**config.mk**
```make
export PLATFORM = asap7
export DESIGN_NAME = fb_write_sequencer
export DESIGN_NICKNAME = d
export VERILOG_FILES = /design/src/rtl/fb_write_sequencer.sv
export SDC_FILE = /design/constraint.sdc
export NUM_CORES = 1
export LEC_CHECK = 0
export BUFFER_PORTS_ARGS = -buffer_cell BUFx2_ASAP7_75t_R
export CAP_MARGIN = 0
export CORE_ASPECT_RATIO = 0.5
export CORE_UTILIZATION = 25
export CORNER = BC
export CTS_BUF_LIST = BUFx4_ASAP7_75t_R BUFx8_ASAP7_75t_R BUFx16f_ASAP7_75t_R
export CTS_CLUSTER_SIZE = 24
export DETAILED_ROUTE_END_ITERATION = 7
export PLACE_DENSITY_LB_ADDON = 0.05
export SLEW_MARGIN = 0
export SYNTH_ARGS = -nofsm -noshare
export SYNTH_HDL_FRONTEND = slang
export SYNTH_SLANG_ARGS = --single-unit
```
**constraint.sdc**
```tcl
# times in ps, capacitances in fF
create_clock -name clk -period 480 [get_ports clk]
set_input_delay 96 -clock clk [delete_from_list [all_inputs] [get_ports clk]]
set_output_delay 96 -clock clk [all_outputs]
set_load 2 [all_outputs]
```
**src/rtl/fb_write_sequencer.sv**
```systemverilog
// rtl/fb_write_sequencer.sv - frame-buffer write-port sequencer: power-on clear, full clears, brush stamps
module fb_write_sequencer #(
  parameter int DATA_WIDTH = 3,
  parameter int ADDR_WIDTH = 20,
  parameter int MEM_WIDTH  = 640,
  parameter int MEM_HEIGHT = 480
) (
  input  logic                  clk,
  input  logic                  rst,
  input  logic                  clear_req,
  input  logic [DATA_WIDTH-1:0] clear_color,
  input  logic                  stamp_req,
  input  logic [9:0]            cursor_x,
  input  logic [9:0]            cursor_y,
  input  logic [3:0]            brushSize,
  input  logic [DATA_WIDTH-1:0] stamp_color,
  output logic                  ready,
  output logic                  init_done,
  output logic                  clear_done,
  output logic                  stamp_done,
  output logic                  mem_we,
  output logic [ADDR_WIDTH-1:0] mem_write_addr,
  output logic [DATA_WIDTH-1:0] mem_write_data
);

  localparam logic [ADDR_WIDTH-1:0] TOTAL_PIX  = ADDR_WIDTH'(MEM_WIDTH * MEM_HEIGHT);
  localparam logic [ADDR_WIDTH-1:0] ROW_STRIDE = ADDR_WIDTH'(MEM_WIDTH);
  localparam logic [9:0]            W_LIM      = 10'(MEM_WIDTH);
  localparam logic [9:0]            H_LIM      = 10'(MEM_HEIGHT);
  localparam logic signed [10:0]    X_MAX      = 11'(MEM_WIDTH - 1);
  localparam logic signed [10:0]    Y_MAX      = 11'(MEM_HEIGHT - 1);

  typedef enum logic [2:0] {INIT, IDLE, CLEAR, STAMP_SETUP, STAMP_RUN} state_t;

  state_t                  state, state_d;
  logic [ADDR_WIDTH-1:0]   cnt, cnt_d;
  logic [DATA_WIDTH-1:0]   color_q, color_d;
  logic [9:0]              cx_q, cx_d, cy_q, cy_d;
  logic [3:0]              r_q, r_d;
  logic [9:0]              x0_q, x0_d, x1_q, x1_d, y1_q, y1_d;
  logic [9:0]              cur_x, cur_x_d, cur_y, cur_y_d;
  logic [ADDR_WIDTH-1:0]   row_base, row_base_d;
  logic                    last_q, last_d;
  logic                    ready_d, init_done_d, clear_done_d, stamp_done_d, we_d;
  logic [ADDR_WIDTH-1:0]   addr_d;
  logic [DATA_WIDTH-1:0]   data_d;

  logic signed [10:0]      cx_s, cy_s, r_s, x_lo, x_hi, y_lo, y_hi;
  logic [9:0]              sx0, sx1, sy0, sy1;
  logic                    s_empty;
  logic [ADDR_WIDTH-1:0]   s_base;

  logic                    in_setup;
  logic [9:0]              px, py, bx0, bx1, by1, nx, ny;
  logic [ADDR_WIDTH-1:0]   pbase, nbase, pix_addr;
  logic                    nlast;

  // Clipped stamp rectangle from the latched cursor and radius
  always_comb begin
    cx_s    = $signed({1'b0, cx_q});
    cy_s    = $signed({1'b0, cy_q});
    r_s     = $signed({7'b0, r_q});
    x_lo    = cx_s - r_s;
    x_hi    = cx_s + r_s;
    y_lo    = cy_s - r_s;
    y_hi    = cy_s + r_s;
    sx0     = x_lo[10] ? 10'd0 : x_lo[9:0];
    sy0     = y_lo[10] ? 10'd0 : y_lo[9:0];
    sx1     = (x_hi > X_MAX) ? X_MAX[9:0] : x_hi[9:0];
    sy1     = (y_hi > Y_MAX) ? Y_MAX[9:0] : y_hi[9:0];
    s_empty = (cx_q >= W_LIM) || (cy_q >= H_LIM);
    s_base  = ADDR_WIDTH'(sy0) * ROW_STRIDE;
  end

  // Current stamp pixel and its row-major successor; setup uses fresh bounds, run uses latched ones
  always_comb begin
    in_setup = (state == STAMP_SETUP);
    px       = in_setup ? sx0 : cur_x;
    py       = in_setup ? sy0 : cur_y;
    pbase    = in_setup ? s_base : row_base;
    bx0      = in_setup ? sx0 : x0_q;
    bx1      = in_setup ? sx1 : x1_q;
    by1      = in_setup ? sy1 : y1_q;
    pix_addr = pbase + ADDR_WIDTH'(px);
    nx       = px;
    ny       = py;
    nbase    = pbase;
    nlast    = 1'b0;
    if (px != bx1) begin
      nx = px + 10'd1;
    end else if (py != by1) begin
      nx    = bx0;
      ny    = py + 10'd1;
      nbase = pbase + ROW_STRIDE;
    end else begin
      nlast = 1'b1;
    end
  end

  // Next-state and registered-output values; outputs hold unless a write or pulse is issued
  always_comb begin
    state_d      = state;
    cnt_d        = cnt;
    color_d      = color_q;
    cx_d         = cx_q;
    cy_d         = cy_q;
    r_d          = r_q;
    x0_d         = x0_q;
    x1_d         = x1_q;
    y1_d         = y1_q;
    cur_x_d      = cur_x;
    cur_y_d      = cur_y;
    row_base_d   = row_base;
    last_d       = last_q;
    ready_d      = 1'b0;
    init_done_d  = init_done;
    clear_done_d = 1'b0;
    stamp_done_d = 1'b0;
    we_d         = 1'b0;
    addr_d       = mem_write_addr;
    data_d       = mem_write_data;
    case (state)
      INIT: begin
        if (cnt == TOTAL_PIX) begin
          state_d     = IDLE;
          ready_d     = 1'b1;
          init_done_d = 1'b1;
        end else begin
          we_d   = 1'b1;
          addr_d = cnt;
          data_d = '1;
          cnt_d  = cnt + 1'b1;
        end
      end
      IDLE: begin
        if (clear_req) begin
          color_d = clear_color;
          state_d = CLEAR;
          we_d    = 1'b1;
          addr_d  = '0;
          data_d  = clear_color;
          cnt_d   = ADDR_WIDTH'(1);
        end else if (stamp_req) begin
          color_d = stamp_color;
          cx_d    = cursor_x;
          cy_d    = cursor_y;
          r_d     = brushSize;
          state_d = STAMP_SETUP;
        end else begin
          ready_d = 1'b1;
        end
      end
      CLEAR: begin
        if (cnt == TOTAL_PIX) begin
          state_d      = IDLE;
          ready_d      = 1'b1;
          clear_done_d = 1'b1;
        end else begin
          we_d   = 1'b1;
          addr_d = cnt;
          data_d = color_q;
          cnt_d  = cnt + 1'b1;
        end
      end
      STAMP_SETUP: begin
        if (s_empty) begin
          state_d      = IDLE;
          ready_d      = 1'b1;
          stamp_done_d = 1'b1;
        end else begin
          state_d    = STAMP_RUN;
          x0_d       = sx0;
          x1_d       = sx1;
          y1_d       = sy1;
          we_d       = 1'b1;
          addr_d     = pix_addr;
          data_d     = color_q;
          cur_x_d    = nx;
          cur_y_d    = ny;
          row_base_d = nbase;
          last_d     = nlast;
        end
      end
      STAMP_RUN: begin
        if (last_q) begin
          state_d      = IDLE;
          ready_d      = 1'b1;
          stamp_done_d = 1'b1;
        end else begin
          we_d       = 1'b1;
          addr_d     = pix_addr;
          data_d     = color_q;
          cur_x_d    = nx;
          cur_y_d    = ny;
          row_base_d = nbase;
          last_d     = nlast;
        end
      end
      default: begin
        state_d = INIT;
        cnt_d   = '0;
      end
    endcase
  end

  // State, working registers and registered outputs; reset restarts the power-on clear
  always_ff @(posedge clk) begin
    if (rst) begin
      state          <= INIT;
      cnt            <= '0;
      color_q        <= '0;
      cx_q           <= '0;
      cy_q           <= '0;
      r_q            <= '0;
      x0_q           <= '0;
      x1_q           <= '0;
      y1_q           <= '0;
      cur_x          <= '0;
      cur_y          <= '0;
      row_base       <= '0;
      last_q         <= 1'b0;
      ready          <= 1'b0;
      init_done      <= 1'b0;
      clear_done     <= 1'b0;
      stamp_done     <= 1'b0;
      mem_we         <= 1'b0;
      mem_write_addr <= '0;
      mem_write_data <= '1;
    end else begin
      state          <= state_d;
      cnt            <= cnt_d;
      color_q        <= color_d;
      cx_q           <= cx_d;
      cy_q           <= cy_d;
      r_q            <= r_d;
      x0_q           <= x0_d;
      x1_q           <= x1_d;
      y1_q           <= y1_d;
      cur_x          <= cur_x_d;
      cur_y          <= cur_y_d;
      row_base       <= row_base_d;
      last_q         <= last_d;
      ready          <= ready_d;
      init_done      <= init_done_d;
      clear_done     <= clear_done_d;
      stamp_done     <= stamp_done_d;
      mem_we         <= we_d;
      mem_write_addr <= addr_d;
      mem_write_data <= data_d;
    end
  end

endmodule

```
==> impl_results.md, run 1 <==
* Post-synthesis average cell area at 0.122 um2
* #FFs+latches synth at 148
* Syn nets at 1399
* Commonest non-fill, non-tap cell in the layout: DFFHQNx1
* Die height at 20.2 um
* Via density at 7.90
* Synthesized area at 166 um2
* Pwr Total at 1.38 mW
* FMAX at 2140 MHz
* Wire length on M2 at 2540 um
* Distinct cell type count after synthesis at 49
* Worst path max stage delay at 41 ps
* GR Overflow Total at 0
* First-pass GRT wire length at 7030 um
* Routed Antenna Nets at 0
* Worst Hold Class: reg2reg
* Detailed router's first-iteration violation count at 265
* IO buf count at 61
* R2R Setup Slk at 12 ps
* Gpl congestion at 0.562
* Total clock sinks at 148
* WL per Instance at 3.05 um
* Setup crit end kind: flip-flop
* Crit-path cells: INVx2, AND2x2, FAx1, INVx1, FAx1, INVx1, MAJx2, AND2x2, OA211x2, AO21x1, XNOR2x2, OR5x1, OR3x2, OR3x2, OR3x2, OR4x1, AND3x1, AO211x2
* Pleak at 132 nW
* Worst Tran Pin Value at 168 ps
* Post-Syn Instances at 1355
* Worst Path Arrival at 521 ps
* Row Count at 67
* WHS Path Cells at 1
* Post-DP HPWL at 3630 um
* Final WS setup at 12.5 ps
* Synth async-reset ratio at 0%
* Routed vias at 12500
* Hold Slack at 39.7 ps
* Final nets at 1446
* Clock latency on the worst-skew pair at 67 ps
* Num ports at 62
* Critical Path Slowest Stage Cell: DFFHQNx1
* DP Area at 173 um2
* Worst-path clk slew at 11 ps
* Slew HR at 47.6%
* Routed WL at 4830 um
* Most frequent cells in the layout: 148 x DFFHQNx1, 120 x AO21x1, 119 x INVx1
* Setup violations, final at 0
* Synth warnings at 1
* Crit path max fanout at 5
* Worst reg2reg endpoint: row_base[19]
* H-Tree Depth at 4
* Area contributors post-synth: DFFHQNx1 26%, OA211x2 6.6%, AO21x1 6.4%, XNOR2x2 5.3%, NAND2x1 5.1%
* 1st-pass router iterations at 4
* WL M3 at 1980 um
* Hold Buf Count CTS at 0
* Layout Skew at 10.7 ps
* Via count of the first global-routing pass at 11100
* Worst Hold End: row_base[0]
* # diodes at 0
* Core area at 658 um2
* Area Overhead vs Synth at 9.39%
* DIE WIDTH at 38.4 um
* Share of the synthesized area in the top cell type at 26.0%
* CP Launch Type: flip-flop
* Hold Fails Final Rpt at 0
* Worst path most repeated cell: OR3x2
* CTS tree: done
* Fin cells at 1583
* WL M4 at 245 um
* Tot GR Track Use at 7.50%
* Final core utilization at 27.6%
* PwrDens at 7590 nW/um2
* Placed Cells at 1545
* Prevailing post-synth register cell: DFFHQNx1
* Worst vdd ir at 3.07 mV
* DP Worst Slack at 0.190 ps
* Tcrit/Tclk final at 97.4%
* Worst hold start: row_base[0]
* Sequential fraction of the synthesis area at 26.0%
* Final instance area at 181 um2
* Num CTS Buffers at 17
* R2R depth at 18
* Final worst path period need at 468 ps
* Proportion of layout cells with a drive suffix above 1 at 41.1%
* Reg-to-reg critical path startpoint: r_q[0]
* Die area at 777 um2
* WP data required at 533 ps
* Slew Limit Fails at 0
* Status: completed
* Clk root buf: BUFx8
* Yosys top cell by area: DFFHQNx1
* Deepest clock path buffer count at 2
* CP startpoint: r_q[0]
* Remaining DRCs at 0
* Setup TNS at 0 ps
* Largest net degree at the start of global routing at 58
* Max Cap Viol at 0
* Starting Density at 25.2%
* WS Path Type: reg2reg
## cell families (layout without fill, tap and decap cells)
logic type | count (synthesis) | after routing | share of synthesized area (%)
flip-flops | 148 | 148 | 26.0
buffers and inverters | 228 | 288 | 8.29
AO/OA/AOI/OAI | 439 | 439 | 31.4
XOR/XNOR | 85 | 85 | 8.24
AND/OR/NAND/NOR | 431 | 431 | 23.7
adder cells (fa/ha/maj) | 24 | 24 | 2.34
## worst max-delay path by stage
stage,to,depth (start not counted)
2_1_floorplan,mem_write_addr[17],16
3_3_place_gp,cur_y[9],18
3_5_place_dp,cur_y[9],18
4_1_cts,cur_y[9],18
5_1_grt,mem_write_addr[16],20
6_report,row_base[19],18
## registers in the layout, summed over array words and instances (netlist names), 4 cells and up
signal          cells
cnt                20
mem_write_addr     20
row_base           20
cur_x              10
cur_y              10
cx_q               10
cy_q               10
x0_q               10
x1_q               10
y1_q                9
r_q                 4
## synth_stat cells, types with 48 or more instances
cell type    n
NAND2x1     96
AND2x2      81
OR3x1       48
DFFHQNx1   148
AO21x1     121
XNOR2x2     55
INVx1      122
NOR2x1      61
BUFx2       80
OA211x2     94
OA21x2      59
AND3x1      52
## per-layer routing
layer	up-vias	share of wire, %	track usage [%]
M4	61	5.1	1.97
M6	0	0	0
M3	440	41	12.5
M1	4819	-	-
M5	0	1.3	1.25
M7	-	0	0
M2	7185	53	21.0
## layout make-up
type                       count  area [um2]
clock buffer                  23        6.58
clock inverter                 9        1.14
tap                          168        4.90
sequential                   148        43.2
inverter                     127        5.77
multi-input combinational    979         109
timing repair buffer         129        10.7
fill                        3038         477
## power breakdown
part / internal (mW) / switching (mW) / total (mW)
combinational: 0.106 / 0.132 / 0.238
clock: 0.400 / 0.241 / 0.641
sequential: 0.486 / 0.0130 / 0.499
## repair_timing
item / in CTS / in global routing
setup buffers: 0 / 6
resized for setup: 2 / 3
pin swaps: 0 / 13
setup endpoints to repair: 3 / 7
## critical path, delay by kind of cell (launching register included)
family          cells  cell delay, ps
simple gates        8             209
flops               1              41
compound gates      3              63
buf+inv             3              45
xor+xnor            1              20
fa+ha+maj           3              73
Power figures use the tool's default switching activity.
==> inputs of run 2 (changes only) <==
- clock period: 480 -> 440 ps (I/O delays scaled with it)
==> run 2 against run 1 <==
Against the previous run: the flow now finishes with violations (setup timing); non-clock buffer count is 116 higher; clock skew decreased by 4.6 ps; clock-buffer cell count fell by 2; global-route usage rose by 0.083 points; final cell count increased by 7.4%; die area unchanged; sequential cell count did not move; largest cell class unchanged.
==> impl_results.md, run 2 (synthesis results as in run 1) <==
* Num ports at 62
* Final worst path period need at 464 ps
* Hold Buf Count CTS at 0
* IO buf count at 61
* Placed Cells at 1650
* H-Tree Depth at 4
* Worst-path clk slew at 11 ps
* DIE WIDTH at 38.4 um
* Largest net degree at the start of global routing at 53
* Tot GR Track Use at 7.58%
* Routed vias at 13000
* Fin cells at 1700
* WL per Instance at 2.89 um
* Remaining DRCs at 0
* FMAX at 2150 MHz
* Crit-path cells: INVx1, AND2x2, FAx1, INVx1, FAx1, INVx1, FAx1, XNOR2x2, BUFx6f, AND4x1, AO21x1, AO21x1, OA21x2, OR4x1, OA211x2, OR3x2, OR3x2, NOR2x1, XNOR2x2, AO32x1, OA21x2
* PwrDens at 7930 nW/um2
* Hold Slack at 39.7 ps
* Worst Path Arrival at 521 ps
* Worst Hold Class: reg2reg
* Setup crit end kind: flip-flop
* WS Path Type: reg2reg
* Final WS setup at -24.4 ps
* Core area at 658 um2
* Filler Cell Count at 3083
* Routed Antenna Nets at 0
* Pleak at 150 nW
* First-pass GRT wire length at 7160 um
* Gpl congestion at 0.553
* Detailed router's first-iteration violation count at 242
* Proportion of layout cells with a drive suffix above 1 at 46.0%
* Routed WL at 4910 um
* Starting Density at 25.2%
* Via density at 7.66
* RSZ-0062 raised after global routing: yes
* Area Overhead vs Synth at 16.6%
* Slew Limit Fails at 0
* Worst Tran Pin Value at 167 ps
* Max Cap Viol at 0
* Num CTS Buffers at 17
* Worst path buffer plus inverter count at 4
* Layout Skew at 6.01 ps
* Clk root buf: BUFx8
* Slew HR at 48.0%
* # diodes at 0
* Commonest non-fill, non-tap cell in the layout: BUFx3
* Status: finished with violations
* CTS tree: done
* Crit path max fanout at 5
* Failing checks: setup timing
* Total clock sinks at 148
* Top delay family on crit path: simple AND/OR/NAND/NOR gates
* Setup violations, final at 15
* Worst vdd ir at 3.39 mV
* WP data required at 497 ps
* Via count of the first global-routing pass at 11600
* Tcrit/Tclk final at 106%
* Clock latency on the worst-skew pair at 63 ps
* 1st-pass router iterations at 4
* Post-DP HPWL at 3750 um
* Deepest clock path buffer count at 2
* CP Launch Type: flip-flop
* Final nets at 1563
* Most frequent cells in the layout: 165 x BUFx3, 148 x DFFHQNx1, 119 x INVx1, 119 x AO21x1
* Worst path max stage delay at 39 ps
* GR Overflow Total at 0
* Die area at 777 um2
* Hold Fails Final Rpt at 0
* Top Registers: cnt: 20 flops, mem_write_addr: 20 flops, row_base: 20 flops
* Die height at 20.2 um
* Row Count at 67
* Critical Path Slowest Stage Cell: DFFHQNx1
-- run 2: layout make-up --
cell class / count / area [um2] / share of cell area (%)
inverter: 127 / 5.79 / 2.99
clock buffer: 21 / 6.37 / 3.29
multi-input combinational: 980 / 110 / 56.9
sequential: 148 / 43.2 / 22.3
timing repair buffer: 245 / 21.7 / 11.2
tap: 168 / 4.90 / 2.53
clock inverter: 11 / 1.41 / 0.731
-- run 2: path summary, 6_finish.rpt --
path / startpoint / slack [ps] / cells past startpoint / endpoint
setup / recovery: r_q[0] / -24 / 21 / mem_write_addr[16]
hold / removal: row_base[3] / 40 / 1 / row_base[3]
setup reg to reg: r_q[0] / -24 / 21 / mem_write_addr[16]
hold reg to reg: row_base[3] / 40 / 1 / row_base[3]
-- run 2: what timing repair did --
| item | in CTS | in global routing |
|---|---|---|
| hold endpoints to repair | 0 | 0 |
| endpoints found under the setup margin | 39 | 41 |
| setup buffers | 12 | 7 |
| resized for setup | 13 | 13 |
| pin swaps | 21 | 20 |
| gates cloned | 1 | 0 |
-- run 2: report_power, final --
part | internal (mW) | switching, mW | leakage, nW
Combinational | 0.138 | 0.153 | 118
Sequential | 0.530 | 0.0114 | 24.3
Clock | 0.430 | 0.272 | 7.18
-- run 2: through the flow --
step           area [um2]  setup TNS (ps)  util (%)  power [mW]  worst slack [ps]
3_3_place_gp          183            -514      27.8       0.842             -32.6
4_1_cts               192            -286      29.2        1.55             -30.6
2_1_floorplan         166            -431         -       0.769             -46.7
6_report              193            -190      29.4        1.53             -24.4
3_5_place_dp          183            -478      27.8       0.841             -30.3
5_1_grt               193            -644      29.4        1.58             -45.5
-- run 2: routing by layer --
metal | global-route usage [%] | wire, um | vias to the layer above
M1 | - | - | 5054
M2 | 20.9 | 2560 | 7428
M3 | 13.1 | 2060 | 484
M4 | 1.79 | 231 | 54
M5 | 1.11 | 59 | 0
M6 | 0 | 0 | 0
M7 | 0 | 0 | -
==> inputs of run 3 (changes only) <==
- BUFFER_PORTS_ARGS: -buffer_cell BUFx2_ASAP7_75t_R -> not set
- CORE_MARGIN: not set -> 1
- DONT_BUFFER_PORTS: not set -> 1
==> run 3 against run 2 <==
Against the previous run: the flow still finishes with violations (setup timing); register-to-register slack improved by 5 ps; global-route usage is 0.054 points lower; hold slack lost 17 ps; largest power group unchanged; via count is 2.4% lower; clock-buffer cell count unchanged; maximum frequency grew 1.0%.
==> impl_results.md, run 3 (synthesis results as in run 1) <==
* Worst Path Arrival at 510 ps
* Failing checks: setup timing
* Slew HR at 50.3%
* WL per Instance at 3.03 um
* Final core utilization at 28.3%
* Pwr Total at 1.49 mW
* Top Registers: cnt: 20 flops, mem_write_addr: 20 flops, row_base: 20 flops
* Post-DP HPWL at 3740 um
* Via count of the first global-routing pass at 11300
* FMAX at 2180 MHz
* Slew Limit Fails at 0
* Hold Fails Final Rpt at 0
* Commonest non-fill, non-tap cell in the layout: BUFx3
* Register share of total power at 36.2%
* Final nets at 1489
* Filler Cell Count at 3014
* Int Pwr at 1.06 mW
* Setup crit end kind: flip-flop
* PwrDens at 8020 nW/um2
* Critical Path Slowest Stage Cell: DFFHQNx1
* CTS tree: done
* Starting Density at 25.2%
* 1st-pass router iterations at 4
* Total clock sinks at 148
* Largest net degree at the start of global routing at 42
* Routed Antenna Nets at 0
* First-pass GRT wire length at 7060 um
* Final instance area at 186 um2
* Num CTS Buffers at 17
* Die height at 20.2 um
* Worst-path clk slew at 13 ps
* Comb pwr share at 18.0%
* Num ports at 62
* WS Path Type: reg2reg
* Fin cells at 1626
* Crit-path cells: INVx1, AND2x2, FAx1, INVx1, FAx1, INVx1, BUFx3, MAJx2, AND2x2, OA211x2, AO21x1, XNOR2x2, OR5x1, OR3x2, OR3x2, OR3x1, OR3x1, XOR2x2, OA211x2
* DP Worst Slack at -25.0 ps
* RSZ-0062 raised after global routing: yes
* Layout Skew at 6.52 ps
* Worst vdd ir at 2.69 mV
* Crit path max fanout at 5
* Routed vias at 12700
* Die area at 777 um2
* Max Cap Viol at 0
* Remaining DRCs at 0
* Setup TNS at -252 ps
* Worst Hold Class: in2reg
* Clock latency on the worst-skew pair at 64 ps
* DP Area at 177 um2
* Core area at 658 um2
* Via density at 7.82
* Setup violations, final at 27
* Deepest clock path buffer count at 2
* Final WS setup at -19.6 ps
* WP data required at 491 ps
* Worst path most repeated cell: INVx1
* # diodes at 0
* IO buf count at 0
* Worst Tran Pin Value at 159 ps
* Hold Slack at 22.3 ps
* Detailed router's first-iteration violation count at 236
* Status: finished with violations
* Clk root buf: BUFx8
* H-Tree Depth at 4
* Placed Cells at 1578
* Tot GR Track Use at 7.53%
* DIE WIDTH at 38.4 um
* Worst path max stage delay at 39 ps
* CP Launch Type: flip-flop
* Sw Pwr at 431 uW
* Area Overhead vs Synth at 12.3%
* Row Count at 67
* Routed WL at 4920 um
* Most frequent cells in the layout: 157 x BUFx3, 148 x DFFHQNx1, 120 x INVx1, 120 x AO21x1, 96 x NAND2x1
* Clock share of power at 45.8%
* Switching share of power at 28.8%
* Tcrit/Tclk final at 104%
* Gpl congestion at 0.575
* Final worst path period need at 460 ps
* Proportion of layout cells with a drive suffix above 1 at 42.9%
* GR Overflow Total at 0
* Pleak at 143 nW
[run 3: routing by layer]
metal,up-vias,global-route usage (%),routed length (um)
M1,4905,-,-
M2,7300,20.7,2530
M7,-,0,0
M6,0,0,0
M5,0,1.07,65
M4,56,2.26,279
M3,448,12.8,2040
[run 3: layout make-up]
cell class	count	area (um2)	area share (%)
clock buffers	21	6.01	3.22
repair buffers	172	15.9	8.53
clock inverters	11	1.12	0.603
inverters	127	5.76	3.09
flip-flops and latches	148	43.2	23.2
multi-input cells	979	109	58.8
well taps	168	4.90	2.63
[run 3: what timing repair did]
action	4_1_cts	5_1_grt
endpoints found under the hold margin	0	0
endpoints found under the setup margin	36	42
setup buffers	7	8
pin swaps	11	4
hold buffers	0	0
resized for setup	7	8
gates cloned	0	1
[run 3: worst paths after layout]
path	from	end	slack, ps	depth (start not counted)
max	r_q[0]	cur_y[9]	-20	19
min reg2reg	row_base[3]	row_base[3]	40	1
max reg2reg	r_q[0]	cur_y[9]	-20	19
min	rst	color_q[0]	22	1
[run 3: worst max-delay path: cells and delay by family, from the launching register on]
| kind | cells | cell delay, ps |
|---|---|---|
| compound gates | 3 | 62 |
| xor+xnor | 2 | 44 |
| fa+ha+maj | 3 | 66 |
| buf+inv | 4 | 61 |
| flops | 1 | 39 |
| simple gates | 7 | 171 |
[run 3: power groups by stage]
| stage | Sequential (mW) | Combinational (mW) | Clock [mW] |
|---|---|---|---|
| floorplan | 0.553 | 0.216 | 0 |
| global placement | 0.557 | 0.266 | 0 |
| detailed placement | 0.557 | 0.266 | 0 |
| CTS | 0.541 | 0.268 | 0.697 |
| global route | 0.541 | 0.282 | 0.711 |
| finish | 0.541 | 0.269 | 0.684 |
